$ cat config.mk
export PLATFORM = ihp-sg13g2
export DESIGN_NAME = reg_to_axi_tmo_flat
export DESIGN_NICKNAME = d
export VERILOG_FILES = /design/src/rtl/reg_to_axi_tmo_if.sv /design/src/rtl/reg_to_axi_tmo.sv /design/src/flat_wrapper.sv
export SDC_FILE = /design/constraint.sdc
export NUM_CORES = 1
export LEC_CHECK = 0
export ABC_AREA = 1
export BUFFER_PORTS_ARGS = -buffer_cell sg13g2_buf_4
export CAP_MARGIN = 20
export CORE_MARGIN = 25
export CORE_UTILIZATION = 35
export CTS_CLUSTER_DIAMETER = 40
export DETAILED_ROUTE_END_ITERATION = 12
export PLACE_DENSITY = 0.66
export SETUP_SLACK_MARGIN = 0.4
export SYNTH_ARGS = -nofsm -noshare
export SYNTH_HDL_FRONTEND = slang
export SYNTH_SLANG_ARGS = --single-unit
$ cat constraint.sdc
create_clock -name clk_i -period 2.28 [get_ports clk_i]
set_input_delay 0.57 -clock clk_i [delete_from_list [all_inputs] [get_ports clk_i]]
set_output_delay 0.57 -clock clk_i [all_outputs]
set_load 0.01 [all_outputs]
$ cat src/rtl/reg_to_axi_tmo_if.sv
// Bus interfaces for reg_to_axi_tmo: a register request/response port and a
// single-beat AXI master port. Parameter names mirror the bridge parameters.
interface reg_to_axi_tmo_reg_if #(
    parameter int AddrWidth = 64,
    parameter int DataWidth = 64
);
    logic [AddrWidth-1:0]   reg_req_addr;
    logic [DataWidth-1:0]   reg_req_wdata;
    logic [DataWidth/8-1:0] reg_req_wstrb;
    logic                   reg_req_write;
    logic                   reg_req_valid;
    logic [DataWidth-1:0]   reg_rsp_rdata;
    logic                   reg_rsp_error;
    logic                   reg_rsp_ready;

    modport master (
        output reg_req_addr, reg_req_wdata, reg_req_wstrb, reg_req_write, reg_req_valid,
        input  reg_rsp_rdata, reg_rsp_error, reg_rsp_ready
    );
    modport slave (
        input  reg_req_addr, reg_req_wdata, reg_req_wstrb, reg_req_write, reg_req_valid,
        output reg_rsp_rdata, reg_rsp_error, reg_rsp_ready
    );
endinterface

interface reg_to_axi_tmo_axi_if #(
    parameter int AddrWidth = 64,
    parameter int DataWidth = 64,
    parameter int IdWidth   = 2
);
    logic [IdWidth-1:0]     axi_aw_id;
    logic [AddrWidth-1:0]   axi_aw_addr;
    logic [2:0]             axi_aw_size;
    logic                   axi_aw_valid;
    logic                   axi_aw_ready;
    logic [DataWidth-1:0]   axi_w_data;
    logic [DataWidth/8-1:0] axi_w_strb;
    logic                   axi_w_last;
    logic                   axi_w_valid;
    logic                   axi_w_ready;
    logic [IdWidth-1:0]     axi_b_id;
    logic [1:0]             axi_b_resp;
    logic                   axi_b_valid;
    logic                   axi_b_ready;
    logic [IdWidth-1:0]     axi_ar_id;
    logic [AddrWidth-1:0]   axi_ar_addr;
    logic [2:0]             axi_ar_size;
    logic                   axi_ar_valid;
    logic                   axi_ar_ready;
    logic [IdWidth-1:0]     axi_r_id;
    logic [DataWidth-1:0]   axi_r_data;
    logic [1:0]             axi_r_resp;
    logic                   axi_r_last;
    logic                   axi_r_valid;
    logic                   axi_r_ready;

    modport master (
        output axi_aw_id, axi_aw_addr, axi_aw_size, axi_aw_valid, input axi_aw_ready,
        output axi_w_data, axi_w_strb, axi_w_last, axi_w_valid, input axi_w_ready,
        input  axi_b_id, axi_b_resp, axi_b_valid, output axi_b_ready,
        output axi_ar_id, axi_ar_addr, axi_ar_size, axi_ar_valid, input axi_ar_ready,
        input  axi_r_id, axi_r_data, axi_r_resp, axi_r_last, axi_r_valid, output axi_r_ready
    );
    modport slave (
        input  axi_aw_id, axi_aw_addr, axi_aw_size, axi_aw_valid, output axi_aw_ready,
        input  axi_w_data, axi_w_strb, axi_w_last, axi_w_valid, output axi_w_ready,
        output axi_b_id, axi_b_resp, axi_b_valid, input axi_b_ready,
        input  axi_ar_id, axi_ar_addr, axi_ar_size, axi_ar_valid, output axi_ar_ready,
        output axi_r_id, axi_r_data, axi_r_resp, axi_r_last, axi_r_valid, input axi_r_ready
    );
endinterface

$ cat src/rtl/reg_to_axi_tmo.sv
// Register-bus to AXI bridge issuing one single-beat transaction per request.
// Optional wait-state timeout enabled by defining REG_TO_AXI_TIMEOUT_EN.
module reg_to_axi_tmo #(
    parameter int AxiDataWidth  = 64,
    parameter int AxiAddrWidth  = 64,
    parameter int AxiIdWidth    = 2,
    parameter int TimeoutCycles = 1024
) (
    input logic                  clk_i,
    input logic                  rst_i,
    reg_to_axi_tmo_reg_if.slave  reg_bus,
    reg_to_axi_tmo_axi_if.master axi
);
    localparam logic [2:0] AxiSize = 3'($clog2(AxiDataWidth / 8));

    typedef enum logic [2:0] {
        IDLE = 3'd0,
        WREQ = 3'd1,
        WRSP = 3'd2,
        RREQ = 3'd3,
        RRSP = 3'd4,
        DONE = 3'd5
    } state_t;

    state_t                    state_r, state_s;
    logic [AxiIdWidth-1:0]     tag_r, tag_s;
    logic [AxiIdWidth-1:0]     cur_tag_r, cur_tag_s;
    logic [AxiAddrWidth-1:0]   addr_r, addr_s;
    logic [AxiDataWidth-1:0]   wdata_r, wdata_s;
    logic [AxiDataWidth/8-1:0] wstrb_r, wstrb_s;
    logic                      aw_valid_r, aw_valid_s;
    logic                      w_valid_r, w_valid_s;
    logic                      ar_valid_r, ar_valid_s;
    logic                      rsp_ready_r, rsp_ready_s;
    logic                      rsp_error_r, rsp_error_s;
    logic [AxiDataWidth-1:0]   rsp_rdata_r, rsp_rdata_s;
    logic                      unused_r_last_s;

`ifdef REG_TO_AXI_TIMEOUT_EN
    localparam int CntWidth = $clog2(TimeoutCycles + 1);
    logic [CntWidth-1:0] cnt_r, cnt_s;
`endif

    assign unused_r_last_s = axi.axi_r_last;

    // Next-state and next-output computation for the bridge FSM.
    always_comb begin
        state_s     = state_r;
        tag_s       = tag_r;
        cur_tag_s   = cur_tag_r;
        addr_s      = addr_r;
        wdata_s     = wdata_r;
        wstrb_s     = wstrb_r;
        aw_valid_s  = aw_valid_r;
        w_valid_s   = w_valid_r;
        ar_valid_s  = ar_valid_r;
        rsp_ready_s = 1'b0;
        rsp_error_s = rsp_error_r;
        rsp_rdata_s = rsp_rdata_r;
        case (state_r)
            IDLE: begin
                if (reg_bus.reg_req_valid) begin
                    addr_s    = reg_bus.reg_req_addr;
                    wdata_s   = reg_bus.reg_req_wdata;
                    wstrb_s   = reg_bus.reg_req_wstrb;
                    cur_tag_s = tag_r;
                    tag_s     = tag_r + AxiIdWidth'(1);
                    if (reg_bus.reg_req_write) begin
                        state_s    = WREQ;
                        aw_valid_s = 1'b1;
                        w_valid_s  = 1'b1;
                    end else begin
                        state_s    = RREQ;
                        ar_valid_s = 1'b1;
                    end
                end else begin
                    state_s = IDLE;
                end
            end
            WREQ: begin
                // AW and W retire independently; both may complete in one cycle.
                if (aw_valid_r && axi.axi_aw_ready) begin
                    aw_valid_s = 1'b0;
                end else begin
                    aw_valid_s = aw_valid_r;
                end
                if (w_valid_r && axi.axi_w_ready) begin
                    w_valid_s = 1'b0;
                end else begin
                    w_valid_s = w_valid_r;
                end
                if (!aw_valid_s && !w_valid_s) begin
                    state_s = WRSP;
                end else begin
                    state_s = WREQ;
                end
            end
            WRSP: begin
                if (axi.axi_b_valid && (axi.axi_b_id == cur_tag_r)) begin
                    state_s     = DONE;
                    rsp_ready_s = 1'b1;
                    rsp_error_s = axi.axi_b_resp[1];
                    rsp_rdata_s = '0;
                end else begin
                    state_s = WRSP;
                end
            end
            RREQ: begin
                if (axi.axi_ar_ready) begin
                    ar_valid_s = 1'b0;
                    state_s    = RRSP;
                end else begin
                    state_s = RREQ;
                end
            end
            RRSP: begin
                if (axi.axi_r_valid && (axi.axi_r_id == cur_tag_r)) begin
                    state_s     = DONE;
                    rsp_ready_s = 1'b1;
                    rsp_error_s = axi.axi_r_resp[1];
                    rsp_rdata_s = axi.axi_r_data;
                end else begin
                    state_s = RRSP;
                end
            end
            DONE: begin
                state_s     = IDLE;
                rsp_error_s = 1'b0;
                rsp_rdata_s = '0;
            end
            default: begin
                state_s    = IDLE;
                aw_valid_s = 1'b0;
                w_valid_s  = 1'b0;
                ar_valid_s = 1'b0;
            end
        endcase
`ifdef REG_TO_AXI_TIMEOUT_EN
        cnt_s = '0;
        // Timeout overrides any handshake seen in the same cycle.
        if ((state_r != IDLE) && (state_r != DONE)) begin
            if (cnt_r == CntWidth'(TimeoutCycles - 1)) begin
                cnt_s       = cnt_r;
                state_s     = DONE;
                aw_valid_s  = 1'b0;
                w_valid_s   = 1'b0;
                ar_valid_s  = 1'b0;
                rsp_ready_s = 1'b1;
                rsp_error_s = 1'b1;
                rsp_rdata_s = '0;
            end else begin
                cnt_s = cnt_r + CntWidth'(1);
            end
        end else begin
            cnt_s = '0;
        end
`endif
    end

    // State and output registers with synchronous reset.
    always_ff @(posedge clk_i) begin
        if (rst_i) begin
            state_r     <= IDLE;
            tag_r       <= '0;
            cur_tag_r   <= '0;
            addr_r      <= '0;
            wdata_r     <= '0;
            wstrb_r     <= '0;
            aw_valid_r  <= 1'b0;
            w_valid_r   <= 1'b0;
            ar_valid_r  <= 1'b0;
            rsp_ready_r <= 1'b0;
            rsp_error_r <= 1'b0;
            rsp_rdata_r <= '0;
`ifdef REG_TO_AXI_TIMEOUT_EN
            cnt_r       <= '0;
`endif
        end else begin
            state_r     <= state_s;
            tag_r       <= tag_s;
            cur_tag_r   <= cur_tag_s;
            addr_r      <= addr_s;
            wdata_r     <= wdata_s;
            wstrb_r     <= wstrb_s;
            aw_valid_r  <= aw_valid_s;
            w_valid_r   <= w_valid_s;
            ar_valid_r  <= ar_valid_s;
            rsp_ready_r <= rsp_ready_s;
            rsp_error_r <= rsp_error_s;
            rsp_rdata_r <= rsp_rdata_s;
`ifdef REG_TO_AXI_TIMEOUT_EN
            cnt_r       <= cnt_s;
`endif
        end
    end

    assign reg_bus.reg_rsp_rdata = rsp_rdata_r;
    assign reg_bus.reg_rsp_error = rsp_error_r;
    assign reg_bus.reg_rsp_ready = rsp_ready_r;

    assign axi.axi_aw_id    = cur_tag_r;
    assign axi.axi_aw_addr  = addr_r;
    assign axi.axi_aw_size  = AxiSize;
    assign axi.axi_aw_valid = aw_valid_r;
    assign axi.axi_w_data   = wdata_r;
    assign axi.axi_w_strb   = wstrb_r;
    assign axi.axi_w_last   = 1'b1;
    assign axi.axi_w_valid  = w_valid_r;
    assign axi.axi_ar_id    = cur_tag_r;
    assign axi.axi_ar_addr  = addr_r;
    assign axi.axi_ar_size  = AxiSize;
    assign axi.axi_ar_valid = ar_valid_r;
    // Responses are drained everywhere except while the reg response is shown.
    assign axi.axi_b_ready  = (state_r != DONE);
    assign axi.axi_r_ready  = (state_r != DONE);
endmodule

$ cat src/flat_wrapper.sv
// flat-port wrapper written by rule: the top's interface ports become plain ports
module reg_to_axi_tmo_flat 
#(
    parameter int AxiDataWidth  = 64,
    parameter int AxiAddrWidth  = 64,
    parameter int AxiIdWidth    = 2,
    parameter int TimeoutCycles = 1024
)
  (clk_i, rst_i, reg_bus_reg_req_addr, reg_bus_reg_req_wdata, reg_bus_reg_req_wstrb, reg_bus_reg_req_write, reg_bus_reg_req_valid, reg_bus_reg_rsp_rdata, reg_bus_reg_rsp_error, reg_bus_reg_rsp_ready, axi_axi_aw_id, axi_axi_aw_addr, axi_axi_aw_size, axi_axi_aw_valid, axi_axi_aw_ready, axi_axi_w_data, axi_axi_w_strb, axi_axi_w_last, axi_axi_w_valid, axi_axi_w_ready, axi_axi_b_id, axi_axi_b_resp, axi_axi_b_valid, axi_axi_b_ready, axi_axi_ar_id, axi_axi_ar_addr, axi_axi_ar_size, axi_axi_ar_valid, axi_axi_ar_ready, axi_axi_r_id, axi_axi_r_data, axi_axi_r_resp, axi_axi_r_last, axi_axi_r_valid, axi_axi_r_ready);
  reg_to_axi_tmo_reg_if #(.AddrWidth(64), .DataWidth(64)) reg_bus_i ();
  reg_to_axi_tmo_axi_if #(.AddrWidth(64), .DataWidth(64), .IdWidth(2)) axi_i ();
  input logic clk_i;
  input logic rst_i;
  input wire logic [$bits(reg_bus_i.reg_req_addr)-1:0] reg_bus_reg_req_addr;
  input wire logic [$bits(reg_bus_i.reg_req_wdata)-1:0] reg_bus_reg_req_wdata;
  input wire logic [$bits(reg_bus_i.reg_req_wstrb)-1:0] reg_bus_reg_req_wstrb;
  input wire logic [$bits(reg_bus_i.reg_req_write)-1:0] reg_bus_reg_req_write;
  input wire logic [$bits(reg_bus_i.reg_req_valid)-1:0] reg_bus_reg_req_valid;
  output wire logic [$bits(reg_bus_i.reg_rsp_rdata)-1:0] reg_bus_reg_rsp_rdata;
  output wire logic [$bits(reg_bus_i.reg_rsp_error)-1:0] reg_bus_reg_rsp_error;
  output wire logic [$bits(reg_bus_i.reg_rsp_ready)-1:0] reg_bus_reg_rsp_ready;
  output wire logic [$bits(axi_i.axi_aw_id)-1:0] axi_axi_aw_id;
  output wire logic [$bits(axi_i.axi_aw_addr)-1:0] axi_axi_aw_addr;
  output wire logic [$bits(axi_i.axi_aw_size)-1:0] axi_axi_aw_size;
  output wire logic [$bits(axi_i.axi_aw_valid)-1:0] axi_axi_aw_valid;
  input wire logic [$bits(axi_i.axi_aw_ready)-1:0] axi_axi_aw_ready;
  output wire logic [$bits(axi_i.axi_w_data)-1:0] axi_axi_w_data;
  output wire logic [$bits(axi_i.axi_w_strb)-1:0] axi_axi_w_strb;
  output wire logic [$bits(axi_i.axi_w_last)-1:0] axi_axi_w_last;
  output wire logic [$bits(axi_i.axi_w_valid)-1:0] axi_axi_w_valid;
  input wire logic [$bits(axi_i.axi_w_ready)-1:0] axi_axi_w_ready;
  input wire logic [$bits(axi_i.axi_b_id)-1:0] axi_axi_b_id;
  input wire logic [$bits(axi_i.axi_b_resp)-1:0] axi_axi_b_resp;
  input wire logic [$bits(axi_i.axi_b_valid)-1:0] axi_axi_b_valid;
  output wire logic [$bits(axi_i.axi_b_ready)-1:0] axi_axi_b_ready;
  output wire logic [$bits(axi_i.axi_ar_id)-1:0] axi_axi_ar_id;
  output wire logic [$bits(axi_i.axi_ar_addr)-1:0] axi_axi_ar_addr;
  output wire logic [$bits(axi_i.axi_ar_size)-1:0] axi_axi_ar_size;
  output wire logic [$bits(axi_i.axi_ar_valid)-1:0] axi_axi_ar_valid;
  input wire logic [$bits(axi_i.axi_ar_ready)-1:0] axi_axi_ar_ready;
  input wire logic [$bits(axi_i.axi_r_id)-1:0] axi_axi_r_id;
  input wire logic [$bits(axi_i.axi_r_data)-1:0] axi_axi_r_data;
  input wire logic [$bits(axi_i.axi_r_resp)-1:0] axi_axi_r_resp;
  input wire logic [$bits(axi_i.axi_r_last)-1:0] axi_axi_r_last;
  input wire logic [$bits(axi_i.axi_r_valid)-1:0] axi_axi_r_valid;
  output wire logic [$bits(axi_i.axi_r_ready)-1:0] axi_axi_r_ready;
  assign reg_bus_i.reg_req_addr = reg_bus_reg_req_addr;
  assign reg_bus_i.reg_req_wdata = reg_bus_reg_req_wdata;
  assign reg_bus_i.reg_req_wstrb = reg_bus_reg_req_wstrb;
  assign reg_bus_i.reg_req_write = reg_bus_reg_req_write;
  assign reg_bus_i.reg_req_valid = reg_bus_reg_req_valid;
  assign reg_bus_reg_rsp_rdata = reg_bus_i.reg_rsp_rdata;
  assign reg_bus_reg_rsp_error = reg_bus_i.reg_rsp_error;
  assign reg_bus_reg_rsp_ready = reg_bus_i.reg_rsp_ready;
  assign axi_axi_aw_id = axi_i.axi_aw_id;
  assign axi_axi_aw_addr = axi_i.axi_aw_addr;
  assign axi_axi_aw_size = axi_i.axi_aw_size;
  assign axi_axi_aw_valid = axi_i.axi_aw_valid;
  assign axi_i.axi_aw_ready = axi_axi_aw_ready;
  assign axi_axi_w_data = axi_i.axi_w_data;
  assign axi_axi_w_strb = axi_i.axi_w_strb;
  assign axi_axi_w_last = axi_i.axi_w_last;
  assign axi_axi_w_valid = axi_i.axi_w_valid;
  assign axi_i.axi_w_ready = axi_axi_w_ready;
  assign axi_i.axi_b_id = axi_axi_b_id;
  assign axi_i.axi_b_resp = axi_axi_b_resp;
  assign axi_i.axi_b_valid = axi_axi_b_valid;
  assign axi_axi_b_ready = axi_i.axi_b_ready;
  assign axi_axi_ar_id = axi_i.axi_ar_id;
  assign axi_axi_ar_addr = axi_i.axi_ar_addr;
  assign axi_axi_ar_size = axi_i.axi_ar_size;
  assign axi_axi_ar_valid = axi_i.axi_ar_valid;
  assign axi_i.axi_ar_ready = axi_axi_ar_ready;
  assign axi_i.axi_r_id = axi_axi_r_id;
  assign axi_i.axi_r_data = axi_axi_r_data;
  assign axi_i.axi_r_resp = axi_axi_r_resp;
  assign axi_i.axi_r_last = axi_axi_r_last;
  assign axi_i.axi_r_valid = axi_axi_r_valid;
  assign axi_axi_r_ready = axi_i.axi_r_ready;
  reg_to_axi_tmo #(.AxiDataWidth(AxiDataWidth), .AxiAddrWidth(AxiAddrWidth), .AxiIdWidth(AxiIdWidth), .TimeoutCycles(TimeoutCycles)) u_core (.clk_i(clk_i), .rst_i(rst_i), .reg_bus(reg_bus_i), .axi(axi_i));
endmodule
==> results.toml, run 1 <==
[finish]
drive_gt1_frac = 0.396
syn2layout_area_growth_pct = 60.5
antenna_cells_inserted = 0
final_cells = 1839
final_nets = 2018
fin_util = 0.571

[pwr]
pwr-share-clk = 0.379
internal_power_mw = 12.1
power_density_nw_per_um2 = 535
share_seq_of_total_power = 0.412
peakVddDrop_mv = 8.04
switchingPower_mw = 3.72
power_frac_comb = 0.208
p_sw_frac = 0.235
leakagePower_nw = 1660

[floorplan]
core_area_sq_um = 51900
die_w_microns = 280
start_util = 0.356
die_y_microns = 280
ios = 500
dieArea_sq_um = 78200
well_tap_count = 0
rows = 60

[clock_network]
cts-root-buf = "buf_8"
clock_latency_ns = 0.32
path_clk_slew_ns = 0.02
clock_path_buffers = 3
cts_made_buffers = 62
cts_sinks = 212
postCtsSetupBuffers = 0
postCtsResizedCells = 0
htreeDepth = 3
hold_buffers = 0
cts_tree = "done"

[detailed_routing]
ant_nets = 0
drc = 0
post_drt_wl_per_cell_microns = 29.9
initialDrtViolationCount = 366
drt_wl_total_microns = 55000
vias = 8989
vias_per_cell = 4.89
dr.pass1.iters = 4

[grt]
antenna_found_initial = 0
track_usage = 0.0905
overflow = 0
grt_max_degree = 9
first_global_vias = 9883
grt_pass1_wl_microns = 78200

[placed_design]
finalWeightedCongestion = 0.629
dpl.hpwl_microns = 46800
placed_cells = 1736
io_buffers = 489

[setup_path]
crit_type = "flip-flop to flip-flop"
crit_path_start = "u_core.axi.axi_ar_id[1]"
worstSetupEndpointType = "flip-flop"
reg2reg_depth = 8
worst_ep_arrival_time_ns = 1.84
r2r_setup_slack_ns = 0.63
startpoint_type = "flip-flop"
rr_startpoint = "u_core.axi.axi_ar_id[1]"
worstPathRequired_ns = 2.47
path_max_fanout = 8
r2r-end = "u_core.reg_bus.reg_rsp_rdata[8]"

[logic_synthesis]
syn_inst = 1060
synth_area_leader_cell = "dfrbpq_1"
synthTopCellsByArea = "dfrbpq_1, a21oi_1, o21ai_1, a21oi_2, inv_1"
post-synth-top-area-fraction = 0.562
yosysWarnings = 1
syn_area_sq_um = 18500
synth.avg_cell_area_sq_um = 17.4
ys_seq_area_frac = 0.562
ys_types = 27
ys_ff_latch = 212

[timing]
worst_pin_slew_ns = 0.342
rsz0062_at_grt = "no"
fin_worst_skew_ns = 0.00466
final-hold-violation-count = 0
setup_viol = 0
clock.fmax_mhz = 607
drv_fanout = 0
slew_headroom = 0.863
period_share = 0.723
slew_violations = 0
fin_crit_ns = 1.65
finalSetupTns_ns = 0

[hold_path]
holdPathStages = 2
min-delay-start = "u_core.reg_bus.reg_rsp_rdata[38]"
hold_path_end = "u_core.reg_bus.reg_rsp_rdata[38]"
worstHoldPathType = "flip-flop to flip-flop"

[job]
drv_cap = 0

[outcome]
outcome = "completed"
## synth_stat cells
| cell | n |
|---|---|
| nor2_2 | 3 |
| a21oi_1 | 154 |
| inv_4 | 2 |
| a22oi_1 | 2 |
| a21oi_2 | 60 |
| buf_8 | 18 |
| o21ai_1 | 141 |
| buf_1 | 87 |
| nor2_1 | 9 |
| dfrbpq_1 | 212 |
| buf_16 | 7 |
| nand2_2 | 65 |
| tiehi | 1 |
| xnor2_1 | 2 |
| nand3_1 | 6 |
| tielo | 1 |
| nor2b_2 | 1 |
| nand2_1 | 19 |
| nor2b_1 | 2 |
| inv_1 | 146 |
| buf_2 | 41 |
| nand4_1 | 65 |
| nor3_1 | 2 |
| and3_1 | 1 |
| inv_2 | 2 |
| nand2b_1 | 6 |
| buf_4 | 5 |
## per-layer routing
layer   track usage  wire length (microns)  vias to the layer above
Metal5            0                    108                        -
Metal4            0                    403                        4
Metal3        0.170                  28700                       93
Metal2        0.193                  25800                     3963
Metal1            -                      -                     4929
## per-stage QoR
stage	power [mW]	worst slack [ns]	cell area (sq um)	hold WS, ns
after floorplan	8.23	0.914	20000	0.284
after CTS	15.9	0.585	29600	0.298
after detailed placement	9.89	0.298	26300	0.291
after global routing	16.5	0.474	29600	0.311
after global placement	9.83	0.297	26300	0.286
final	15.9	0.632	29600	0.301
## worst max-delay path by stage
stage | depth (start not counted) | slack [ns] | end
detailed placement | 9 | 0.30 | u_core.reg_bus.reg_rsp_rdata[23]
floorplan | 10 | 0.91 | u_core.reg_bus.reg_rsp_rdata[10]
CTS | 8 | 0.59 | u_core.reg_bus.reg_rsp_rdata[8]
finish | 8 | 0.63 | u_core.reg_bus.reg_rsp_rdata[8]
global placement | 9 | 0.30 | u_core.reg_bus.reg_rsp_rdata[23]
global route | 8 | 0.47 | u_core.reg_bus.reg_rsp_rdata[8]
## state kept, by name (all words and copies together), names as in the netlist, 2 cells and up
signal                        flops
u_core.axi.axi_ar_addr           64
u_core.axi.axi_w_data            64
u_core.reg_bus.reg_rsp_rdata     64
u_core.axi.axi_w_strb             8
u_core.state_r                    3
u_core.axi.axi_ar_id              2
u_core.tag_r                      2
## power by group through the flow
stage / logic (mW) / registers (mW) / clock network [mW]
4_1_cts: 3.32 / 6.55 / 6.08
3_3_place_gp: 3.26 / 6.57 / 0
6_report: 3.30 / 6.54 / 6.02
5_1_grt: 3.58 / 6.62 / 6.25
3_5_place_dp: 3.30 / 6.59 / 0
2_1_floorplan: 1.67 / 6.55 / 0
## final cells by class
cell class / count / area (sq um)
clock buffer: 78 / 3150
clock inverter: 25 / 171
fill: 2778 / 22300
inverter: 150 / 831
multi-input combinational: 538 / 5420
sequential: 212 / 10400
tie: 219 / 1590
timing repair buffer: 617 / 8110
## layout by cell type, fill, tap and decap left out, types with 3 or more instances in the layout
| master | synthesis | final |
|---|---|---|
| inv_4 | 2 | 6 |
| inv_1 | 146 | 160 |
| a21oi_2 | 60 | 60 |
| buf_4 | 5 | 490 |
| buf_1 | 87 | 111 |
| nor2_2 | 3 | 3 |
| dfrbpq_1 | 212 | 212 |
| nand2_2 | 65 | 65 |
| nand2_1 | 19 | 19 |
| nand2b_1 | 6 | 6 |
| buf_2 | 41 | 13 |
| o21ai_1 | 141 | 141 |
| buf_8 | 18 | 21 |
| buf_16 | 7 | 60 |
| tiehi | 1 | 217 |
| a21oi_1 | 154 | 154 |
| nor2_1 | 9 | 9 |
| nand3_1 | 6 | 6 |
| inv_2 | 2 | 9 |
| nand4_1 | 65 | 65 |
## cell families after synthesis
| logic type | count (synthesis) | share of synthesized area |
|---|---|---|
| xor gates and xnor gates | 2 | 0.00157 |
| DFF | 212 | 0.562 |
| and+or+nand+nor | 179 | 0.0986 |
| AOI/OAI and AO/OA | 357 | 0.193 |
| other | 2 | 0.000786 |
| buffers and inverters | 308 | 0.143 |
## worst max-delay path, stage by stage (launching register included)
cell,delay (ns)
dfrbpq_1,0.26
xnor2_1,0.33
nand4_1,0.19
nand2_2,0.08
nand2_2,0.16
buf_2,0.18
buf_1,0.20
nand2_2,0.07
a21oi_2,0.06
Note: power is estimated with default switching activity, not from simulation.
==> run 2, diff against run 1 <==
- clock period: 2.28 -> 1.6 ns (I/O delays scaled with it)
==> results.toml, run 2 (synthesis results as in run 1) <==
[setup_path]
path_buf_inv = 4
path_delay_family = "buffers and inverters"
startpoint_type = "flip-flop"
path_cells = "buf_2 -> nor2_2 -> nand2_2 -> nor2_2 -> buf_8 -> buf_4 -> buf_4 -> o21ai_1 -> a21oi_1"
r2r_setup_slack_ns = 0.37
worstPathRequired_ns = 1.80
crit_type = "flip-flop to flip-flop"
path_max_fanout = 8
reg2reg_depth = 9
cpMaxStageDelayCell = "dfrbpq_2"
worstSetupEndpointType = "flip-flop"
max_stage_delay_ns = 0.20
rr_startpoint = "u_core.state_r[2]"
r2r-end = "u_core.axi.axi_w_data[49]"
worst_ep_arrival_time_ns = 1.44

[pwr]
power_density_nw_per_um2 = 753
peakVddDrop_mv = 14.5
total_power_mw = 23.3
leakagePower_nw = 1630

[hold_path]
worstHoldPathType = "input pin to flip-flop"
min-delay-start = "reg_bus_reg_req_addr[36]"
holdPathStages = 3
hold_path_end = "u_core.axi.axi_ar_addr[36]"

[placed_design]
io_buffers = 489
finalWeightedCongestion = 0.641
dpl.hpwl_microns = 47100

[clock_network]
cts_made_buffers = 58
cts_tree = "done"
cts-root-buf = "buf_8"
cts_sinks = 212
hold_buffers = 0
clock_latency_ns = 0.33
path_clk_slew_ns = 0.03
htreeDepth = 3
clock_path_buffers = 3

[timing]
slew_violations = 0
period_share = 0.771
finalSetupTns_ns = 0
drv_fanout = 0
slew_headroom = 0.901
clock.fmax_mhz = 811
holdWs_ns = 0.233
final-hold-violation-count = 0
fin_worst_skew_ns = 0.0131
worst_pin_slew_ns = 0.248
setup_viol = 0
rsz0062_at_grt = "yes"
fin_crit_ns = 1.23

[detailed_routing]
initialDrtViolationCount = 323
drc = 0
drt_wl_total_microns = 56200
ant_nets = 0
vias = 9229
vias_per_cell = 4.86
post_drt_wl_per_cell_microns = 29.6
dr.pass1.iters = 4
dr_wl_metal4_microns = 439
wl_metal3_microns = 29100
wl_metal2_microns = 26600

[finish]
syn2layout_area_growth_pct = 67.3
layout_common_cells = "buf_4, tiehi, dfrbpq_1, inv_1, a21oi_1"
layout_commonest_cell = "buf_4"
final_nets = 2074
drive_gt1_frac = 0.430
antenna_cells_inserted = 0

[floorplan]
ios = 500
die_w_microns = 280
die_y_microns = 280
start_util = 0.356
rows = 60
core_area_sq_um = 51900
dieArea_sq_um = 78200
well_tap_count = 0

[grt]
grt_max_degree = 9
antenna_found_initial = 0
track_usage = 0.0908
grt_pass1_wl_microns = 78400
first_global_vias = 9996
overflow = 0

[job]
drv_cap = 0

[outcome]
outcome = "completed"
[run 2: how the worst max path moves through the flow]
stage                          start                                to  depth (start not counted)
5_1_grt            u_core.state_r[2]          u_core.axi.axi_w_strb[6]                          9
3_3_place_gp         axi_axi_b_id[1]   u_core.reg_bus.reg_rsp_rdata[0]                         11
4_1_cts            u_core.state_r[2]                   axi_axi_r_ready                          3
3_5_place_dp   reg_bus_reg_req_valid         u_core.axi.axi_w_data[20]                          9
6_report           u_core.state_r[2]         u_core.axi.axi_w_data[49]                          9
2_1_floorplan        axi_axi_b_id[1]  u_core.reg_bus.reg_rsp_rdata[10]                         10
[run 2: metrics by stage]
step / util / area, sq um / std cells / setup WS, ns
after global placement: 0.513 / 26600 / 1761 / 0.128
after CTS: 0.578 / 30000 / 1873 / 0.364
after detailed placement: 0.513 / 26700 / 1763 / 0.0364
after global routing: 0.595 / 30900 / 1899 / 0.252
after floorplan: - / 20000 / 1277 / 0.404
final: 0.595 / 30900 / 1899 / 0.367
[run 2: cell type report]
| type | instances | area (sq um) |
|---|---|---|
| clock buffers | 75 | 3030 |
| clock inverters | 28 | 201 |
| fillers | 2659 | 21000 |
| inverters | 150 | 842 |
| multi-input cells | 538 | 5440 |
| flip-flops and latches | 212 | 10400 |
| tie cells | 219 | 1590 |
| repair buffers | 677 | 9400 |
[run 2: worst register-to-register path: stages, from the launching register on]
cell,delay [ns]
dfrbpq_2,0.20
buf_2,0.09
nor2_2,0.08
nand2_2,0.08
nor2_2,0.12
buf_8,0.14
buf_4,0.13
buf_4,0.12
o21ai_1,0.08
a21oi_1,0.08
[run 2: metal layers]
layer	track usage	up-vias	part of all wire
Metal5	0	-	0
Metal4	0	0	0.0078
Metal3	0.172	90	0.52
Metal2	0.192	4093	0.47
Metal1	-	5046	-
[run 2: repair_timing]
item | in CTS | in global routing
resized for setup | 27 | 106
setup buffers | 7 | 26
pin swaps | 3 | 26
setup endpoints to repair | 183 | 169
[run 2: power breakdown]
group          total (mW)  internal (mW)  switching (mW)
Sequential           9.32           8.72           0.600
Clock                8.36           6.07            2.29
Combinational        5.59           3.01            2.58
